### src/rtl/lsu_bus_master_if.sv
// Core request/response and memory-map bus signals of the load/store unit.
// The master modport is the LSU side; slave is the core plus memory side.
interface lsu_bus_master_if;
    logic        req_valid;
    logic        req_ready;
    logic        req_store;
    logic [2:0]  req_funct3;
    logic [31:0] req_base;
    logic [31:0] req_offset;
    logic [31:0] req_wdata;
    logic        resp_valid;
    logic        resp_ready;
    logic [31:0] resp_rdata;
    logic        resp_fault;
    logic [31:0] bus_addr;
    logic [2:0]  bus_write_enable;
    logic [31:0] bus_data_in;
    logic [31:0] bus_data_out;

    modport master (
        input  req_valid, req_store, req_funct3, req_base, req_offset, req_wdata,
        output req_ready,
        output resp_valid, resp_rdata, resp_fault,
        input  resp_ready,
        output bus_addr, bus_write_enable, bus_data_in,
        input  bus_data_out
    );

    modport slave (
        output req_valid, req_store, req_funct3, req_base, req_offset, req_wdata,
        input  req_ready,
        input  resp_valid, resp_rdata, resp_fault,
        output resp_ready,
        input  bus_addr, bus_write_enable, bus_data_in,
        output bus_data_out
    );
endinterface

### src/rtl/lsu_bus_master.sv
// RV32I load/store unit: one request at a time, address generation, alignment
// checks, single-cycle stores and fixed-latency loads with sign/zero extension.
module lsu_bus_master #(
    parameter int READ_LATENCY = 1
) (
    input  logic              clk,
    input  logic              reset,
    lsu_bus_master_if.master  bus
);
    typedef enum logic [1:0] {IDLE, ACCESS, RESP} state_t;

    typedef struct packed {
        logic        store;
        logic [2:0]  funct3;
        logic [31:0] addr;
        logic [31:0] wdata;
    } req_t;

    state_t      state, state_nxt;
    req_t        req_q;
    logic [3:0]  cnt_q;
    logic [31:0] rdata_q;
    logic        fault_q;

    logic [31:0] addr_c;
    logic        illegal_c, misalign_c, fault_c;
    logic        accept, last_beat;
    logic [31:0] load_ext;

    assign addr_c = bus.req_base + bus.req_offset;
    assign accept = bus.req_valid && (state == IDLE);

    always_comb begin
        illegal_c  = 1'b0;
        misalign_c = 1'b0;
        if (bus.req_store)
            illegal_c = !(bus.req_funct3 inside {3'd0, 3'd1, 3'd2});
        else
            illegal_c = bus.req_funct3 inside {3'd3, 3'd6, 3'd7};
        // funct3[1:0] encodes the access size for every legal code
        unique case (bus.req_funct3[1:0])
            2'd1:    misalign_c = addr_c[0];
            2'd2:    misalign_c = (addr_c[1:0] != 2'd0);
            default: misalign_c = 1'b0;
        endcase
        fault_c = illegal_c || misalign_c;
    end

    // Stores finish after one ACCESS cycle; loads wait out the read latency
    assign last_beat = (state == ACCESS) &&
                       (req_q.store || (cnt_q == 4'(READ_LATENCY - 1)));

    always_comb begin
        unique case (req_q.funct3)
            3'd0:    load_ext = {{24{bus.bus_data_out[7]}}, bus.bus_data_out[7:0]};
            3'd4:    load_ext = {24'd0, bus.bus_data_out[7:0]};
            3'd1:    load_ext = {{16{bus.bus_data_out[15]}}, bus.bus_data_out[15:0]};
            3'd5:    load_ext = {16'd0, bus.bus_data_out[15:0]};
            default: load_ext = bus.bus_data_out;
        endcase
    end

    always_comb begin
        state_nxt = state;
        unique case (state)
            IDLE:    if (bus.req_valid) state_nxt = fault_c ? RESP : ACCESS;
            ACCESS:  if (last_beat) state_nxt = RESP;
            RESP:    if (bus.resp_ready) state_nxt = IDLE;
            default: state_nxt = IDLE;
        endcase
    end

    always_ff @(posedge clk or posedge reset) begin
        if (reset) begin
            state   <= IDLE;
            req_q   <= '0;
            cnt_q   <= '0;
            rdata_q <= '0;
            fault_q <= 1'b0;
        end else begin
            state <= state_nxt;
            if (accept) begin
                req_q   <= '{store: bus.req_store, funct3: bus.req_funct3,
                             addr: addr_c, wdata: bus.req_wdata};
                cnt_q   <= '0;
                rdata_q <= '0;
                fault_q <= fault_c;
            end else if (state == ACCESS) begin
                cnt_q <= cnt_q + 4'd1;
                if (last_beat && !req_q.store)
                    rdata_q <= load_ext;
            end
        end
    end

    // Bus outputs decode straight from state so reset silences them at once
    always_comb begin
        bus.req_ready        = (state == IDLE);
        bus.resp_valid       = (state == RESP);
        bus.resp_rdata       = rdata_q;
        bus.resp_fault       = fault_q;
        bus.bus_addr         = '0;
        bus.bus_write_enable = '0;
        bus.bus_data_in      = '0;
        if (state == ACCESS) begin
            bus.bus_addr    = req_q.addr;
            bus.bus_data_in = req_q.wdata;
            if (req_q.store) begin
                unique case (req_q.funct3[1:0])
                    2'd2:    bus.bus_write_enable = 3'b001;
                    2'd1:    bus.bus_write_enable = 3'b010;
                    default: bus.bus_write_enable = 3'b100;
                endcase
            end
        end
    end
endmodule

### src/flat_wrapper.sv
// flat-port wrapper written by rule: the top's interface ports become plain ports
module lsu_bus_master_flat 
#(
    parameter int READ_LATENCY = 1
)
  (clk, reset, bus_req_valid, bus_req_store, bus_req_funct3, bus_req_base, bus_req_offset, bus_req_wdata, bus_req_ready, bus_resp_valid, bus_resp_rdata, bus_resp_fault, bus_resp_ready, bus_bus_addr, bus_bus_write_enable, bus_bus_data_in, bus_bus_data_out);
  lsu_bus_master_if bus_i ();
  input  logic clk;
  input  logic reset;
  input wire logic [$bits(bus_i.req_valid)-1:0] bus_req_valid;
  input wire logic [$bits(bus_i.req_store)-1:0] bus_req_store;
  input wire logic [$bits(bus_i.req_funct3)-1:0] bus_req_funct3;
  input wire logic [$bits(bus_i.req_base)-1:0] bus_req_base;
  input wire logic [$bits(bus_i.req_offset)-1:0] bus_req_offset;
  input wire logic [$bits(bus_i.req_wdata)-1:0] bus_req_wdata;
  output wire logic [$bits(bus_i.req_ready)-1:0] bus_req_ready;
  output wire logic [$bits(bus_i.resp_valid)-1:0] bus_resp_valid;
  output wire logic [$bits(bus_i.resp_rdata)-1:0] bus_resp_rdata;
  output wire logic [$bits(bus_i.resp_fault)-1:0] bus_resp_fault;
  input wire logic [$bits(bus_i.resp_ready)-1:0] bus_resp_ready;
  output wire logic [$bits(bus_i.bus_addr)-1:0] bus_bus_addr;
  output wire logic [$bits(bus_i.bus_write_enable)-1:0] bus_bus_write_enable;
  output wire logic [$bits(bus_i.bus_data_in)-1:0] bus_bus_data_in;
  input wire logic [$bits(bus_i.bus_data_out)-1:0] bus_bus_data_out;
  assign bus_i.req_valid = bus_req_valid;
  assign bus_i.req_store = bus_req_store;
  assign bus_i.req_funct3 = bus_req_funct3;
  assign bus_i.req_base = bus_req_base;
  assign bus_i.req_offset = bus_req_offset;
  assign bus_i.req_wdata = bus_req_wdata;
  assign bus_req_ready = bus_i.req_ready;
  assign bus_resp_valid = bus_i.resp_valid;
  assign bus_resp_rdata = bus_i.resp_rdata;
  assign bus_resp_fault = bus_i.resp_fault;
  assign bus_i.resp_ready = bus_resp_ready;
  assign bus_bus_addr = bus_i.bus_addr;
  assign bus_bus_write_enable = bus_i.bus_write_enable;
  assign bus_bus_data_in = bus_i.bus_data_in;
  assign bus_i.bus_data_out = bus_bus_data_out;
  lsu_bus_master #(.READ_LATENCY(READ_LATENCY)) u_core (.clk(clk), .reset(reset), .bus(bus_i));
endmodule
### config.mk
export PLATFORM = ihp-sg13g2
export DESIGN_NAME = lsu_bus_master_flat
export DESIGN_NICKNAME = d
export VERILOG_FILES = /design/src/rtl/lsu_bus_master_if.sv /design/src/rtl/lsu_bus_master.sv /design/src/flat_wrapper.sv
export SDC_FILE = /design/constraint.sdc
export NUM_CORES = 1
export LEC_CHECK = 0
export ABC_AREA = 1
export BUFFER_PORTS_ARGS = -buffer_cell sg13g2_buf_2
export CAP_MARGIN = 20
export CORE_AREA = 20 20 154 256
export CTS_BUF_LIST = sg13g2_buf_8
export DETAILED_ROUTE_END_ITERATION = 7
export DIE_AREA = 0 0 174 276
export GPL_TIMING_DRIVEN = 0
export PLACE_DENSITY = 0.6
export SETUP_SLACK_MARGIN = 0.3
export SLEW_MARGIN = 20
export SYNTH_ARGS = -nofsm -noshare
export SYNTH_HDL_FRONTEND = slang
export SYNTH_SLANG_ARGS = --single-unit
### constraint.sdc
create_clock -name clk -period 2.5 [get_ports clk]
set_clock_uncertainty 0.05 [all_clocks]
set_input_delay 0.125 -clock clk [delete_from_list [all_inputs] [get_ports clk]]
set_output_delay 0.125 -clock clk [all_outputs]
set_load 0.05 [all_outputs]
==> impl_metrics.py, run 1 <==
metrics = {
    "setup_path": {
        "slowest_delay_ns": 0.13,
        "crit_type": "in2reg",
        "critical_path.max_fanout": 2,
        "worst-r2r-setup-slack_ns": 0.70,
        "critPathRequiredTime_ns": 2.56,
        "crit_arrival_ns": 2.23,
        "end_kind": "flip-flop",
        "worst_path_max_delay_cell": "nand3_1",
        "cp_common_cell": "buf_1",
        "cp-start-kind": "input port",
    },
    "clock_network": {
        "cts_root_buffer": "buf_8",
        "worst_skew_pair.late_latency_ns": 0.23,
        "htree_levels": 4,
        "cts_buffer_depth": 2,
        "clock_sinks": 107,
        "cts_tree": "built",
        "cts_buffers": 17,
        "clk_pin_slew_ns": 0.03,
    },
    "place": {
        "io_buffer_count": 237,
        "hpwl_microns": 23700,
        "place_congestion": 0.591,
        "placed_area_sq_um": 13500,
    },
    "grt": {
        "grt.overflow.total": 0,
        "grt_pass1_vias": 5899,
        "grt.total_usage_pct": 7.87,
        "antenna_found_initial": 0,
        "grt_pass1_wl_microns": 41500,
        "grt_start_max_net_pins": 17,
    },
    "detailed_routing": {
        "via_per_inst": 5.14,
        "wirelength_microns": 28400,
        "wl_metal2_microns": 16000,
        "drcViolationCount": 0,
        "wl_metal3_microns": 11900,
        "drt_iter0_markers": 221,
        "first_pass_iters": 4,
        "num_vias": 5629,
        "ant_nets": 0,
        "routedWlPerCell_microns": 25.9,
        "route.metal4.wl_microns": 494,
    },
    "timing": {
        "min_period_over_period_pct": 86.8,
        "max_freq_ghz": 0.461,
        "relSlewSlack_pct": 84.1,
        "tns_ns": 0,
        "tightest_slew_ns": 0.398,
        "whs_ns": 0.0238,
        "fanout_violations": 1,
        "setup_viol": 0,
        "rsz0062_at_grt": "true",
        "finalHoldViolations": 0,
        "final.min_clock_period_ns": 2.17,
        "slew_violations": 0,
    },
    "logic_synthesis": {
        "synthesis.area_sq_um": 11000,
        "postSynthCellCount": 738,
        "yosys.cell_types.count": 29,
        "synth_mux_area_share_pct": 5.27,
        "synth_nets": 874,
        "yosys.area_share.simple_pct": 26.9,
        "synthXorXnorAreaFrac_pct": 3.82,
        "synth-seq-cells": 107,
        "synth_warnings": 1,
        "synth_comb_area_leader": "simple AND/OR/NAND/NOR gates",
        "synth_compound_area_share_pct": 10.4,
        "syn_avg_cell_area_sq_um": 14.9,
        "synth.yosys.seq_area_share_pct": 47.6,
    },
    "power": {
        "fin_total_pwr_mw": 6.22,
        "powerDensity_nw_per_um2": 427,
        "irDropWorstVdd_uv": 4570,
        "p_leak_nw": 1090,
    },
    "run": {
        "cap_violations": 0,
    },
    "floorplanning": {
        "dieWidth_microns": 174,
        "rows": 61,
        "initial_utilization_pct": 35.8,
        "fp.dieH_microns": 276,
        "io_pins": 238,
        "die_area_sq_um": 48000,
        "core_sq_um": 30800,
        "n_tap_cell": 0,
    },
    "run_status": {
        "status": "finished, violations left",
        "failed_checks": "fanout limit",
    },
    "final_layout": {
        "final_nets": 1229,
        "synthToLayoutAreaGrowth_pct": 32.4,
        "drive_gt1_share_pct": 29.9,
        "num-fill-cells": 1928,
        "antenna_cells": 0,
        "fin_area_sq_um": 14600,
    },
    "worst_hold_path": {
        "hp-class": "in2reg",
    },
}
-- placed cells by master (no fill, tap or decap), types with 20 or more instances in the layout --
| cell type | Yosys | final |
|---|---|---|
| a21oi_1 | 86 | 86 |
| xor2_1 | 21 | 21 |
| buf_1 | 29 | 105 |
| dlygate4sd3_1 | 0 | 23 |
| nor2_1 | 66 | 66 |
| o21ai_1 | 35 | 35 |
| or2_1 | 22 | 22 |
| dfrbpq_1 | 107 | 107 |
| mux2_1 | 32 | 32 |
| buf_8 | 2 | 20 |
| nor2b_1 | 65 | 65 |
| inv_1 | 59 | 62 |
| nand2_1 | 106 | 104 |
| nand2_2 | 55 | 57 |
| buf_2 | 0 | 235 |
-- flip-flops by register name, summed over array words and instances (netlist names) --
name                   cells
u_core.bus.resp_rdata     32
u_core.state               2
u_core.req_q              68
u_core.bus.resp_fault      1
u_core.cnt_q               4
-- synthesized netlist by cell type --
library cell	count	share of area [%]
inv_4	1	0.099
xor2_1	21	2.8
inv_1	59	2.9
buf_8	2	0.43
nand2b_1	4	0.33
nor4_1	3	0.30
nand3_1	15	1.2
xnor2_1	8	1.1
nand4_1	1	0.099
a221oi_1	1	0.13
or2_2	4	0.40
dfrbpq_1	107	48
inv_2	5	0.33
a22oi_1	1	0.098
inv_16	1	0.31
mux2_1	32	5.3
nor2_2	1	0.099
nor2_1	66	4.3
nor3_1	5	0.41
nand2_1	106	7.0
buf_1	29	1.9
or2_1	22	1.8
a21oi_2	1	0.13
a21o_1	1	0.12
nor2b_1	65	5.4
nand2_2	55	5.4
o21ai_1	35	2.9
and2_1	1	0.082
a21oi_1	86	7.1
-- cell type report --
cell class              count  area, sq um  area share (%)
repair buffers            336         3130            21.5
flip-flops and latches    107         5240            35.9
inverters                  66          406            2.79
plain buffers              31          258            1.77
multi-input cells         534         5120            35.1
clock buffers              17          401            2.75
clock inverters             5         27.2           0.187
-- routing by layer --
layer,global-route usage [%],up-vias,share of wire [%]
Metal3,11.8,43,42
Metal4,0,0,1.7
Metal2,20.6,2434,56
Metal1,-,3152,-
Metal5,0,-,0
-- kinds of logic after synthesis --
logic type	Yosys count
simple gates	348
compound gates	125
flops	107
buf+inv	97
mux	32
xor+xnor	29
-- worst paths after layout --
path | end | cells after the start | startpoint
min reg2reg | u_core.bus.resp_rdata[14]$_DFFE_PP0P_ | 2 | u_core.bus.resp_rdata[14]$_DFFE_PP0P_
max in group asynchronous | u_core.bus.resp_rdata[1]$_DFFE_PP0P_ | 5 | reset
min | u_core.bus.resp_rdata[3]$_DFFE_PP0P_ | 3 | bus_bus_data_out[3]
min in group asynchronous | u_core.req_q[25]$_DFFE_PP0P_ | 3 | reset
max | u_core.req_q[38]$_DFFE_PP0P_ | 33 | bus_req_offset[0]
max reg2reg | u_core.req_q[32]$_DFFE_PP0P_ | 10 | u_core.state[0]$_DFFE_PP0P_
-- through the flow --
step / utilization (%) / std cells / setup WS, ns
final: 47.4 / 1096 / 0.329
after global routing: 47.4 / 1096 / 0.183
after CTS: 45.4 / 1047 / 0.424
after detailed placement: 43.9 / 1023 / 0.166
after global placement: 42.8 / 975 / 0.192
after floorplan: - / 738 / 0.514
-- power by group --
part	total [mW]	switching, mW	internal (mW)
sequential	3.35	0.188	3.16
clock	0.926	0.423	0.502
combinational	1.94	1.07	0.873
-- timing repair --
item / CTS / global route
endpoints found under the setup margin: 0 / 2
gates resized for setup: 0 / 6
setup buffers: 0 / 28
hold buffers: 2 / 21
hold endpoints to repair: 2 / 21
-- critical path: cells and delay by family --
family | cells | cell delay, ns
AND/OR/NAND/NOR | 8 | 0.54
buffers and inverters | 23 | 1.45
AO/OA/AOI/OAI | 2 | 0.12
(Power assumes the default switching activity.)
==> run 2, diff against run 1 <==
BUFFER_PORTS_ARGS = not set   (was -buffer_cell sg13g2_buf_2)
DONT_BUFFER_PORTS = 1   (was not set)
PLACE_DENSITY = 0.51   (was 0.6)
clock period = 2.8 ns   (was 2.5 ns; I/O delays follow)
==> run 2 against run 1 <==
- the run still ends with fanout limit unresolved
- total power shrank 13%
- final area fell by 13%
- non-clock buffer count down 229
- register-to-register slack better by 0.09 ns
- worst setup slack better by 0.39 ns
- count of clock-buffer cells in the layout stayed put
- sequential power shrank 7.2%
- hold slack got worse by 0.0061 ns
- final cell count is 21% lower
- sequential share of layout area up 5.1 points
- utilization decreased by 5.9 points
- die area is the same
==> impl_metrics.py, run 2 (same netlist as run 1, synthesis figures left out) <==
metrics = {
    "run_status": {
        "status": "finished, violations left",
        "failed_checks": "fanout limit",
    },
    "grt": {
        "grt.total_usage_pct": 7.94,
        "antenna_found_initial": 0,
        "grt_pass1_wl_microns": 41600,
        "grt.overflow.total": 0,
        "grt_pass1_vias": 5378,
        "grt_start_max_net_pins": 17,
    },
    "final_layout": {
        "most-common-layout-cells": "107 x dfrbpq_1, 106 x nand2_1, 86 x a21oi_1, 77 x buf_1",
        "largest_register_ffs": 68,
        "fin_area_sq_um": 12800,
        "max_flop_register": "u_core.req_q",
        "drive_gt1_share_pct": 10.1,
        "synthToLayoutAreaGrowth_pct": 15.8,
        "antenna_cells": 0,
        "mostFrequentLayoutCell": "dfrbpq_1",
        "final_nets": 1000,
        "num-fill-cells": 1927,
    },
    "timing": {
        "tightest_slew_ns": 1.02,
        "whs_ns": 0.0177,
        "setup_viol": 0,
        "final.min_clock_period_ns": 2.08,
        "fanout_violations": 1,
        "finalHoldViolations": 0,
        "slew_violations": 0,
        "rsz0062_at_grt": "false",
        "relSlewSlack_pct": 59.3,
        "min_period_over_period_pct": 74.2,
        "max_freq_ghz": 0.481,
    },
    "detailed_routing": {
        "via_per_inst": 5.85,
        "num_vias": 5072,
        "first_pass_iters": 4,
        "ant_nets": 0,
        "routedWlPerCell_microns": 32.1,
        "wirelength_microns": 27800,
        "drcViolationCount": 0,
        "drt_iter0_markers": 269,
    },
    "setup_path": {
        "slowest_delay_ns": 0.83,
        "crit_arrival_ns": 1.89,
        "cp_common_cell": "buf_1",
        "worst_path_max_delay_cell": "nor4_1",
        "cp-start-kind": "flip-flop",
        "end_kind": "output port",
        "critical_path.max_fanout": 8,
        "critPathRequiredTime_ns": 2.61,
        "crit_type": "reg2out",
        "worstPathCellList": "inv_1, nand2_1, buf_1, buf_1, buf_1, nor4_1",
    },
    "place": {
        "place_congestion": 0.632,
        "placed_area_sq_um": 11400,
        "hpwl_microns": 23000,
        "io_buffer_count": 0,
    },
    "clock_network": {
        "htree_levels": 4,
        "cts_root_buffer": "buf_8",
        "clock_sinks": 107,
        "cts_buffer_depth": 2,
        "clk_pin_slew_ns": 0.04,
        "cts_buffers": 17,
        "cts_tree": "built",
        "worst_skew_pair.late_latency_ns": 0.23,
        "cts_setup_buffers": 0,
    },
    "floorplanning": {
        "rows": 61,
        "fp.dieH_microns": 276,
        "dieWidth_microns": 174,
        "initial_utilization_pct": 35.8,
        "die_area_sq_um": 48000,
        "n_tap_cell": 0,
        "io_pins": 238,
        "core_sq_um": 30800,
    },
    "run": {
        "cap_violations": 0,
    },
    "power": {
        "powerDensity_nw_per_um2": 425,
        "p_leak_nw": 1200,
        "irDropWorstVdd_uv": 3220,
    },
    "worst_hold_path": {
        "hp-class": "in2reg",
    },
}
run 2: cell count changes in the layout (fill, tap and decap cells not counted):
cell,previous run,this run
nor2_1,66,65
nand2_1,104,106
buf_1,105,77
inv_1,62,64
nand2_2,57,55
buf_2,235,0
dlygate4sd3_1,23,59
buf_16,1,0
nor2_2,1,2
buf_8,20,19
inv_2,7,5
run 2: timing repair:
item	4_1_cts	5_1_grt
endpoints found under the setup margin	0	1
hold buffers	57	2
resized for setup	0	1
hold endpoints to repair	58	2
run 2: layer usage:
metal	global-route usage, %	routed length, microns	vias up
Metal5	0	0	-
Metal1	-	-	2693
Metal4	0.0188	337	0
Metal2	20.5	15300	2334
Metal3	12.1	12200	45
run 2: through the flow:
step / setup TNS, ns / total power, mW / setup WS, ns / instances / utilization (%)
3_3_place_gp: -13.84 / 4.47 / -0.175 / 738 / 35.8
5_1_grt: 0 / 5.69 / 0.510 / 867 / 41.5
6_report: 0 / 5.42 / 0.723 / 867 / 41.5
2_1_floorplan: 0 / 4.20 / 0.564 / 738 / -
4_1_cts: 0 / 5.48 / 0.403 / 865 / 41.3
3_5_place_dp: 0 / 4.56 / 0.426 / 786 / 36.9
run 2: power breakdown:
group | switching, mW | internal (mW)
sequential | 0.289 | 2.82
combinational | 0.812 | 0.653
clock | 0.392 | 0.449
total | 1.49 | 3.93
run 2: final timing paths:
kind	to	cells after the start	slack [ns]	from
min in group asynchronous	u_core.cnt_q[0]$_DFFE_PP0P_	2	0.27	reset
min	u_core.bus.resp_rdata[7]$_DFFE_PP0P_	2	0.02	bus_bus_data_out[7]
min reg2reg	u_core.req_q[62]$_DFFE_PP0P_	2	0.24	u_core.req_q[62]$_DFFE_PP0P_
max reg2reg	u_core.req_q[32]$_DFFE_PP0P_	10	0.79	u_core.state[0]$_DFFE_PP0P_
max	bus_bus_write_enable[2]	6	0.72	u_core.state[1]$_DFFE_PP0P_
max in group asynchronous	u_core.bus.resp_rdata[23]$_DFFE_PP0P_	4	1.83	reset
run 2: area by class of cell:
type	instances	area, sq um	share of cell area (%)
Buffer	31	258	2.02
Clock buffer	17	401	3.14
Clock inverter	5	27.2	0.213
Inverter	66	403	3.16
Multi-Input combinational cell	534	5120	40.1
Sequential cell	107	5240	41.1
Timing Repair Buffer	107	1310	10.3
run 2: critical path: cells and delay by family (launching register included):
kind / cells / cell delay, ns
flops: 1 / 0.18
simple gates: 2 / 0.89
buf+inv: 4 / 0.58
==> run 3, diff against run 2 <==
PLACE_DENSITY = 0.52   (was 0.51)
clock period = 1.7 ns   (was 2.8 ns; I/O delays follow)
==> run 3 against run 2 <==
- the run ends with fanout limit, setup timing unresolved
- global-route usage up 0.95 points
- final area rose by 23%
- wire length grew 18%
- register-to-register slack worse by 0.48 ns
- non-clock buffer count is 184 higher
- via count grew 21%
- critical path type is now in2reg
==> impl_metrics.py, run 3 (same netlist as run 1, synthesis figures left out) <==
metrics = {
    "setup_path": {
        "cp_common_cell": "buf_1",
        "worst_path_max_delay_cell": "buf_1",
        "worst-r2r-setup-slack_ns": 0.31,
        "crit_type": "in2reg",
        "critical_path.max_fanout": 2,
        "crit_family": "buffers and inverters",
        "critPathRequiredTime_ns": 1.77,
        "crit_buf_inv": 24,
        "crit_arrival_ns": 2.33,
        "end_kind": "flip-flop",
        "slowest_delay_ns": 0.11,
        "cp-start-kind": "input port",
    },
    "run_status": {
        "status": "finished, violations left",
        "failed_checks": "fanout limit, setup timing",
    },
    "timing": {
        "min_period_over_period_pct": 133,
        "finalHoldViolations": 0,
        "setup_slack_ns": -0.557,
        "tns_ns": -4.65,
        "tightest_slew_ns": 0.556,
        "rsz0062_at_grt": "true",
        "max_freq_ghz": 0.443,
        "setup_viol": 16,
        "whs_ns": 0.0429,
        "relSlewSlack_pct": 77.8,
        "final.min_clock_period_ns": 2.26,
        "slew_violations": 0,
        "fanout_violations": 1,
    },
    "clock_network": {
        "cts_root_buffer": "buf_8",
        "clock_sinks": 107,
        "cts_buffers": 17,
        "worst_skew_pair.late_latency_ns": 0.24,
        "htree_levels": 4,
        "clk_pin_slew_ns": 0.03,
        "cts_tree": "built",
        "cts_buffer_depth": 2,
    },
    "power": {
        "fin_total_pwr_mw": 10.2,
        "irDropWorstVdd_uv": 7050,
        "powerDensity_nw_per_um2": 652,
        "p_leak_nw": 1080,
    },
    "floorplanning": {
        "dieWidth_microns": 174,
        "n_tap_cell": 0,
        "initial_utilization_pct": 35.8,
        "fp.dieH_microns": 276,
        "rows": 61,
        "core_sq_um": 30800,
        "io_pins": 238,
        "die_area_sq_um": 48000,
    },
    "grt": {
        "grt_start_max_net_pins": 17,
        "antenna_found_initial": 0,
        "grt.overflow.total": 0,
        "grt.total_usage_pct": 8.88,
        "grt_pass1_wl_microns": 46900,
        "grt_pass1_vias": 6010,
    },
    "detailed_routing": {
        "drt_iter0_markers": 501,
        "routedWlPerCell_microns": 31.2,
        "num_vias": 6117,
        "wl_metal3_microns": 13400,
        "wirelength_microns": 32800,
        "route.metal4.wl_microns": 1560,
        "via_per_inst": 5.82,
        "wl_metal2_microns": 17800,
        "drcViolationCount": 0,
        "first_pass_iters": 4,
        "ant_nets": 0,
    },
    "place": {
        "io_buffer_count": 0,
        "hpwl_microns": 22700,
        "place_congestion": 0.629,
    },
    "final_layout": {
        "mostFrequentLayoutCell": "buf_1",
        "num-fill-cells": 1696,
        "final_util_pct": 51.0,
        "max_flop_register": "u_core.req_q",
        "largest_register_ffs": 68,
        "final_nets": 1184,
        "synthToLayoutAreaGrowth_pct": 42.5,
        "antenna_cells": 0,
        "drive_gt1_share_pct": 26.8,
        "most-common-layout-cells": "163 x buf_1, 104 x dfrbpq_1, 87 x nand2_2, 82 x a21oi_1, 74 x nand2_1",
    },
    "worst_hold_path": {
        "hp-class": "in2reg",
    },
    "run": {
        "cap_violations": 0,
    },
}
[run 3: cell types whose count changed in the layout (fill, tap and decap cells not counted), moves of 17 or more]
| cell | before | now |
|---|---|---|
| buf_8 | 19 | 37 |
| buf_1 | 77 | 163 |
| buf_2 | 0 | 45 |
| nor2b_2 | 0 | 55 |
| nand2_2 | 55 | 87 |
| nand2_1 | 106 | 74 |
| nor2b_1 | 65 | 10 |
| buf_16 | 0 | 17 |
[run 3: worst reg2reg max path: stages (launching register included)]
cell	delay [ns]
dfrbpq_2	0.20
nor2_2	0.26
nand2_2	0.11
buf_8	0.10
buf_16	0.08
and2_1	0.09
buf_8	0.10
buf_16	0.08
buf_16	0.08
nand2_2	0.03
o21ai_1	0.07
[run 3: final cells by class]
type                       instances  area, sq um  share of cell area (%)
buffer                            31          624                    3.98
sequential                       107         5250                    33.4
clock buffer                      17          401                    2.55
clock inverter                     5         27.2                   0.173
inverter                          66          428                    2.73
multi-input combinational        534         5520                    35.1
timing repair buffer             291         3450                    22.0
[run 3: through the flow]
stage          setup WS, ns  cells  instance area, sq um
2_1_floorplan        -0.246    738                 11000
6_report             -0.557   1051                 15700
5_1_grt              -0.663   1051                 15700
3_5_place_dp         -0.545    786                 11400
4_1_cts              -0.242   1027                 14700
3_3_place_gp         -0.505    738                 11000
[run 3: per-layer routing]
layer / GRT usage, % / vias to the layer above / part of all wire [%]
Metal1: - / 3061 / -
Metal2: 23.9 / 2811 / 54
Metal3: 12.7 / 245 / 41
Metal4: 0.282 / 0 / 4.8
Metal5: 0 / - / 0
[run 3: timing repair]
action	CTS	global route
hold endpoints to repair	71	0
setup buffers	149	24
pin swaps	18	26
hold buffers	70	0
gates resized for setup	140	134
endpoints found under the setup margin	166	139
[run 3: worst paths after layout]
check,start,endpoint,cells past startpoint
setup reg to reg,u_core.state[1]$_DFFE_PP0P_,u_core.bus.resp_rdata[30]$_DFFE_PP0P_,10
max in group asynchronous,reset,u_core.req_q[60]$_DFFE_PP0P_,6
hold / removal,bus_req_funct3[1],u_core.state[0]$_DFFE_PP0P_,4
hold reg to reg,u_core.req_q[63]$_DFFE_PP0P_,u_core.req_q[63]$_DFFE_PP0P_,2
setup / recovery,bus_req_base[0],u_core.req_q[38]$_DFFE_PP0P_,34
min in group asynchronous,reset,u_core.req_q[47]$_DFFE_PP0P_,2
[run 3: where the power goes]
part	internal, mW	switching (mW)	total, mW
sequential	4.66	0.510	5.17
combinational	2.04	1.63	3.68
clock	0.739	0.655	1.40
total	7.44	2.80	10.2
